==> src/rtl/irq_controller.sv <==
// irq_controller: two-source interrupt controller between peripheral IRQ lines
// and the CPU.
//   - Latches rising edges on IRQ_RAISE into pending bits (coalescing repeats).
//   - A bus-programmable mask gates which pending sources may request.
//   - Arbitrates by fixed priority (source 0 first) and presents CPU_IRQ plus a
//     handler vector.
//   - Returns a one-cycle IRQ_ACK pulse to the source when the CPU takes it.
//   - One interrupt in service at a time (no nesting).
//
// Ports:
//   CLK, RESET      clock, synchronous active-high reset
//   IRQ_RAISE[1:0]  peripheral lines, rising-edge sensitive
//   IRQ_ACK[1:0]    one-cycle acknowledge to the serviced source
//   CPU_IRQ         level request to the CPU
//   CPU_IRQ_VECTOR  handler address, meaningful while CPU_IRQ=1
//   CPU_IRQ_TAKEN   CPU accepted the request
//   CPU_IRQ_DONE    CPU executed return-from-interrupt
//   BUS_*           register bus:
//                     BASE+0 MASK, BASE+1 PENDING (W1C), BASE+2 STATUS
//                   reads are registered (1-cycle latency).

// Per-source edge detector and pending latch. A rising edge in the same cycle
// as a clear wins, so a fresh edge is never lost.
module irq_src_slot (
  input  logic clk,
  input  logic rst,
  input  logic raise,
  input  logic clr,
  output logic pending
);
  logic raise_q;
  logic rise;

  assign rise = raise & ~raise_q;

  always_ff @(posedge clk) begin
    if (rst) begin
      raise_q <= 1'b0;
      pending <= 1'b0;
    end else begin
      raise_q <= raise;
      pending <= (pending & ~clr) | rise;
    end
  end
endmodule

module irq_controller #(
  parameter logic [7:0] BASE_ADDR  = 8'hF0,
  parameter logic [7:0] VECTOR0    = 8'hFF,
  parameter logic [7:0] VECTOR1    = 8'hFE,
  parameter logic [1:0] MASK_RESET = 2'b11
) (
  input  logic       CLK,
  input  logic       RESET,
  input  logic [1:0] IRQ_RAISE,
  output logic [1:0] IRQ_ACK,
  output logic       CPU_IRQ,
  output logic [7:0] CPU_IRQ_VECTOR,
  input  logic       CPU_IRQ_TAKEN,
  input  logic       CPU_IRQ_DONE,
  input  logic [7:0] BUS_ADDR,
  input  logic       BUS_WE,
  input  logic [7:0] BUS_DATA_IN,
  output logic [7:0] BUS_DATA_OUT
);
  localparam int NUM_SRC = 2;

  typedef enum logic [1:0] {
    IDLE    = 2'd0,
    REQUEST = 2'd1,
    SERVICE = 2'd2
  } state_t;

  state_t               state, state_nxt;
  logic                 sel, sel_nxt;
  logic [NUM_SRC-1:0]   mask;
  logic [NUM_SRC-1:0]   pending;
  logic [NUM_SRC-1:0]   clr;
  logic [NUM_SRC-1:0]   ack_nxt;
  logic [NUM_SRC-1:0]   req;
  logic                 wr_mask, wr_pend;
  logic                 take;

  // Only the low two data bits are architected.
  logic unused_bus_hi;
  assign unused_bus_hi = &{1'b0, BUS_DATA_IN[7:2]};

  assign wr_mask = BUS_WE && (BUS_ADDR == BASE_ADDR);
  assign wr_pend = BUS_WE && (BUS_ADDR == BASE_ADDR + 8'd1);
  assign req     = pending & mask;

  // A withdraw (mask[sel] dropped) takes priority over a same-cycle TAKEN.
  assign take    = (state == REQUEST) && CPU_IRQ_TAKEN && mask[sel];
  assign ack_nxt = {take & sel, take & ~sel};
  assign clr     = ack_nxt | (wr_pend ? BUS_DATA_IN[1:0] : 2'b00);

  for (genvar i = 0; i < NUM_SRC; i++) begin : g_src
    irq_src_slot u_slot (
      .clk     (CLK),
      .rst     (RESET),
      .raise   (IRQ_RAISE[i]),
      .clr     (clr[i]),
      .pending (pending[i])
    );
  end

  always_ff @(posedge CLK) begin
    if (RESET) begin
      state <= IDLE;
      sel   <= 1'b0;
      mask  <= MASK_RESET;
    end else begin
      state <= state_nxt;
      sel   <= sel_nxt;
      if (wr_mask) mask <= BUS_DATA_IN[1:0];
    end
  end

  always_comb begin
    state_nxt = state;
    sel_nxt   = sel;
    case (state)
      IDLE: begin
        if (|req) begin
          sel_nxt   = ~req[0];
          state_nxt = REQUEST;
        end
      end
      REQUEST: begin
        // sel stays latched here; a newly arrived higher-priority source
        // waits until the next pass through IDLE.
        if (!mask[sel])         state_nxt = IDLE;
        else if (CPU_IRQ_TAKEN) state_nxt = SERVICE;
      end
      SERVICE: begin
        if (CPU_IRQ_DONE) state_nxt = IDLE;
      end
      default: state_nxt = IDLE;
    endcase
  end

  // Outputs registered from the next-state so CPU_IRQ tracks the state that
  // is entered on this edge.
  always_ff @(posedge CLK) begin
    if (RESET) begin
      CPU_IRQ        <= 1'b0;
      CPU_IRQ_VECTOR <= 8'h00;
      IRQ_ACK        <= 2'b00;
      BUS_DATA_OUT   <= 8'h00;
    end else begin
      CPU_IRQ        <= (state_nxt == REQUEST);
      CPU_IRQ_VECTOR <= (state_nxt == REQUEST) ? (sel_nxt ? VECTOR1 : VECTOR0) : 8'h00;
      IRQ_ACK        <= ack_nxt;
      if (BUS_ADDR == BASE_ADDR)              BUS_DATA_OUT <= {6'b0, mask};
      else if (BUS_ADDR == BASE_ADDR + 8'd1)  BUS_DATA_OUT <= {6'b0, pending};
      else if (BUS_ADDR == BASE_ADDR + 8'd2)  BUS_DATA_OUT <= {5'b0, state, sel};
      else                                    BUS_DATA_OUT <= 8'h00;
    end
  end
endmodule

==> config.mk <==
export PLATFORM = ihp-sg13g2
export DESIGN_NAME = irq_controller
export DESIGN_NICKNAME = d
export VERILOG_FILES = /design/src/rtl/irq_controller.sv
export SDC_FILE = /design/constraint.sdc
export NUM_CORES = 1
export LEC_CHECK = 0
export BUFFER_PORTS_ARGS = -buffer_cell sg13g2_buf_1
export CORE_AREA = 18 18 81 84
export CTS_BUF_LIST = sg13g2_buf_8
export DETAILED_ROUTE_END_ITERATION = 12
export DIE_AREA = 0 0 99 102
export GPL_TIMING_DRIVEN = 0
export PLACE_DENSITY = 0.69
export SLEW_MARGIN = 30
export SYNTH_ARGS = -nofsm -noshare
export SYNTH_HDL_FRONTEND = slang
export SYNTH_SLANG_ARGS = --single-unit
==> constraint.sdc <==
create_clock -name CLK -period 1 [get_ports CLK]
set_clock_uncertainty 0.1 [all_clocks]
set_input_delay 0.2 -clock CLK [delete_from_list [all_inputs] [get_ports CLK]]
set_output_delay 0.2 -clock CLK [all_outputs]
set_load 0.01 [all_outputs]
==> results by group <==
Timing
  – RSZ-0062 raised after global routing: false
  – Highest clock rate: 1080 MHz
  – Final setup viols: 0
  – Post-layout min period: 924 ps
  – Pins over their fanout limit: 0
  – Final cycle utilization of the critical path: 0.924
  – Final Slew Violations: 0
  – Relative slew slack: 0.927
  – Worst Hold Margin: 122 ps
  – Worst Tran Pin Value: 182 ps
  – Final worst setup slack: 76.0 ps
  – Final hold vios: 0

Floorplan
  – Die width: 99 microns
  – Number of tapcells: 0
  – Row Count: 17
  – Die Y: 102 microns
  – Initial core utilization: 0.370
  – Core box area: 0.00401 sq mm
  – Die Area: 0.0101 sq mm
  – I/O Pins: 42

Min path
  – HP Class: in -> reg

CTS
  – Worst-path clk slew: 20 ps
  – Num Clock Sinks: 16
  – CTS buffer count: 5
  – Worst skew pair latency: 140 ps
  – PostCTS Resize Cnt: 0
  – CTS Buffer Depth: 2
  – CTS Hold Bufs: 0
  – Max H-tree Level: 2
  – Clock root cell: buf_8
  – TritonCTS clock tree: done

Layout
  – Filler cell count: 252
  – Most frequent cells in the layout: 45 x buf_1, 16 x dfrbpq_1, 16 x tiehi
  – Share of layout cells above drive strength 1: 0.0483
  – Multi-input logic area: 582 sq um
  – Antenna cells: 0
  – Area Growth Syn to Fin: 33.4%
  – Nets@finish: 170
  – Storage element area: 784 sq um
  – Non-filler cells, final: 145
  – Most common cell after layout, fill and taps aside: buf_1

Synthesis
  – Syn_area_per_cell: 16.9 sq um
  – Largest family of logic cells by synthesized area: simple AND/OR/NAND/NOR gates
  – Synthesis-stage register bit count: 16
  – Main synth FF type: dfrbpq_1
  – Mux contribution to synthesized area: 0.0611
  – Syn. warnings: 1
  – Register area share after synthesis: 0.528
  – Synth cell types: 25
  – Mapped cell area: 0.00148 sq mm
  – Post-synthesis compound-gate area fraction: 0.0831
  – Syn Inst Count: 88
  – XOR/XNOR Fraction of Synth Area: 0
  – Post-synthesis simple-gate area fraction: 0.248

Power
  – Switch Pwr: 0.265 mW
  – Power density cells: 815 mW/mm^2
  – Clk pwr share: 0.327
  – Internal Power: 1.35 mW
  – Leakage power: 133 nW
  – Sequential Power Share: 0.572
  – Net Sw Frac: 0.165
  – Peak supply drop: 0.00539 V
  – Power share of the combinational group: 0.102

Critical path
  – Worst Path Max Fanout: 7
  – Crit-path max cell delay: 240 ps
  – Data arrival time of the worst path: 840 ps
  – Critical Path Slowest Stage Cell: dfrbpq_1
  – Setup CP Type: reg -> reg
  – Crit-path cells: nand3b_1 > o21ai_1 > o21ai_1
  – Buf+Inv Stages, Crit Path: 0
  – Critical Path Start Type: flip-flop
  – CP Capture Type: flip-flop
  – WP data required: 910 ps
  – Cell mode on critical path: o21ai_1
  – Crit-path leading delay family: compound AO/OA/AOI/OAI gates

Drt
  – 1st-pass router iterations: 4
  – DRT antenna net count: 0
  – DR iter-0 viols: 40
  – Routed vias: 679
  – Vias per cell: 4.68
  – Routed WL per cell: 19.1 microns
  – Final wirelength: 2.77 mm
  – DRC: 0

GRT
  – Largest net degree at the start of global routing: 9
  – Initial antenna violation count: 0
  – Total congestion overflow: 0
  – Vias in the first global route: 697
  – GRT Total Usage: 0.0417
  – Global-route wire length before repair: 4.33 mm

Outcome
  – Status: finished, final reports clean

Placed design
  – Placed Cells: 138
  – DP Worst Slack: -144 ps
  – Port Buffers: 30
  – Routability cong.: 0.569
  – Post-DP HPWL: 2.40 mm

Run
  – Max-cap violations: 0
cell usage after synthesis (2+ instances only):
master    number  area [sq um]
o21ai_1        4          36.3
nand2b_1       5          45.4
mux2_1         5          90.7
nor3_1         2          18.1
a21oi_1        3          27.2
or2_1          7          63.5
a22oi_1        3          32.5
buf_1         12          87.1
nor2b_1        5          45.4
nor2_1         4          29.0
nand3b_1       3          38.1
inv_1          3          16.3
nor4_1         2          21.8
nand2_1        4          29.0
dfrbpq_1      16           784
path summary, 6_finish.rpt:
kind	startpoint	endpoint	slack (ps)	cells after the start
worst max register to register	CPU_IRQ	g_src[1].u_slot.pending	80	3
worst min register to register	state[1]	BUS_DATA_OUT[2]	210	2
worst min-delay path	IRQ_RAISE[1]	g_src[1].u_slot.raise_q	120	2
worst max-delay path	CPU_IRQ	g_src[1].u_slot.pending	80	3
routing by layer:
metal	wire, microns	global-route usage	up-vias	share of wire
Metal2	1480	0.103	272	0.54
Metal3	1250	0.0669	8	0.45
Metal5	0	0	-	0
Metal4	33	0	0	0.012
Metal1	-	-	399	-
sequential cells by signal, summed over array words and instances (netlist names):
| register | flops |
|---|---|
| BUS_DATA_OUT | 3 |
| CPU_IRQ | 1 |
| CPU_IRQ_VECTOR | 2 |
| IRQ_ACK | 2 |
| g_src.u_slot.pending | 2 |
| g_src.u_slot.raise_q | 2 |
| mask | 2 |
| sel | 1 |
| state | 1 |
cell families after synthesis:
group	count (synthesis)
AO/OA/AOI/OAI	12
buffers and inverters	15
flip-flops	16
multiplexers	5
other	2
AND/OR/NAND/NOR	38
worst reg2reg max path, delay by kind of cell (launching register included):
family | cells | stage delay (ps)
AOI/OAI and AO/OA | 2 | 260
DFF | 1 | 240
and+or+nand+nor | 1 | 200
through the flow:
stage	cell area (sq um)	setup TNS, ps	utilization	power [mW]
after detailed placement	1850	-513	0.461	1.09
after floorplan	1620	-0.240	-	1.03
after CTS	1970	0	0.490	1.63
final	1980	0	0.494	1.61
after global routing	1980	0	0.494	1.69
after global placement	1840	-213	0.459	1.08
cell type report:
cell class | instances | share of cell area
Buffer | 12 | 0.0440
Clock buffer | 5 | 0.0596
Inverter | 3 | 0.00825
Multi-Input combinational cell | 55 | 0.294
Sequential cell | 16 | 0.396
Tie cell | 21 | 0.0770
Timing Repair Buffer | 33 | 0.121
what timing repair did:
action	4_1_cts	5_1_grt
hold endpoints to repair	0	0
setup endpoints to repair	0	3
setup buffers	0	2
power by group through the flow:
stage                     logic [mW]  clock network, mW  registers [mW]
after floorplan                0.102                  0           0.926
after global placement         0.157                  0           0.926
after detailed placement       0.163                  0           0.929
after CTS                      0.163              0.542           0.922
after global routing           0.184              0.577           0.925
final                          0.164              0.527           0.922
No activity file was read; power rests on OpenSTA's default activity.
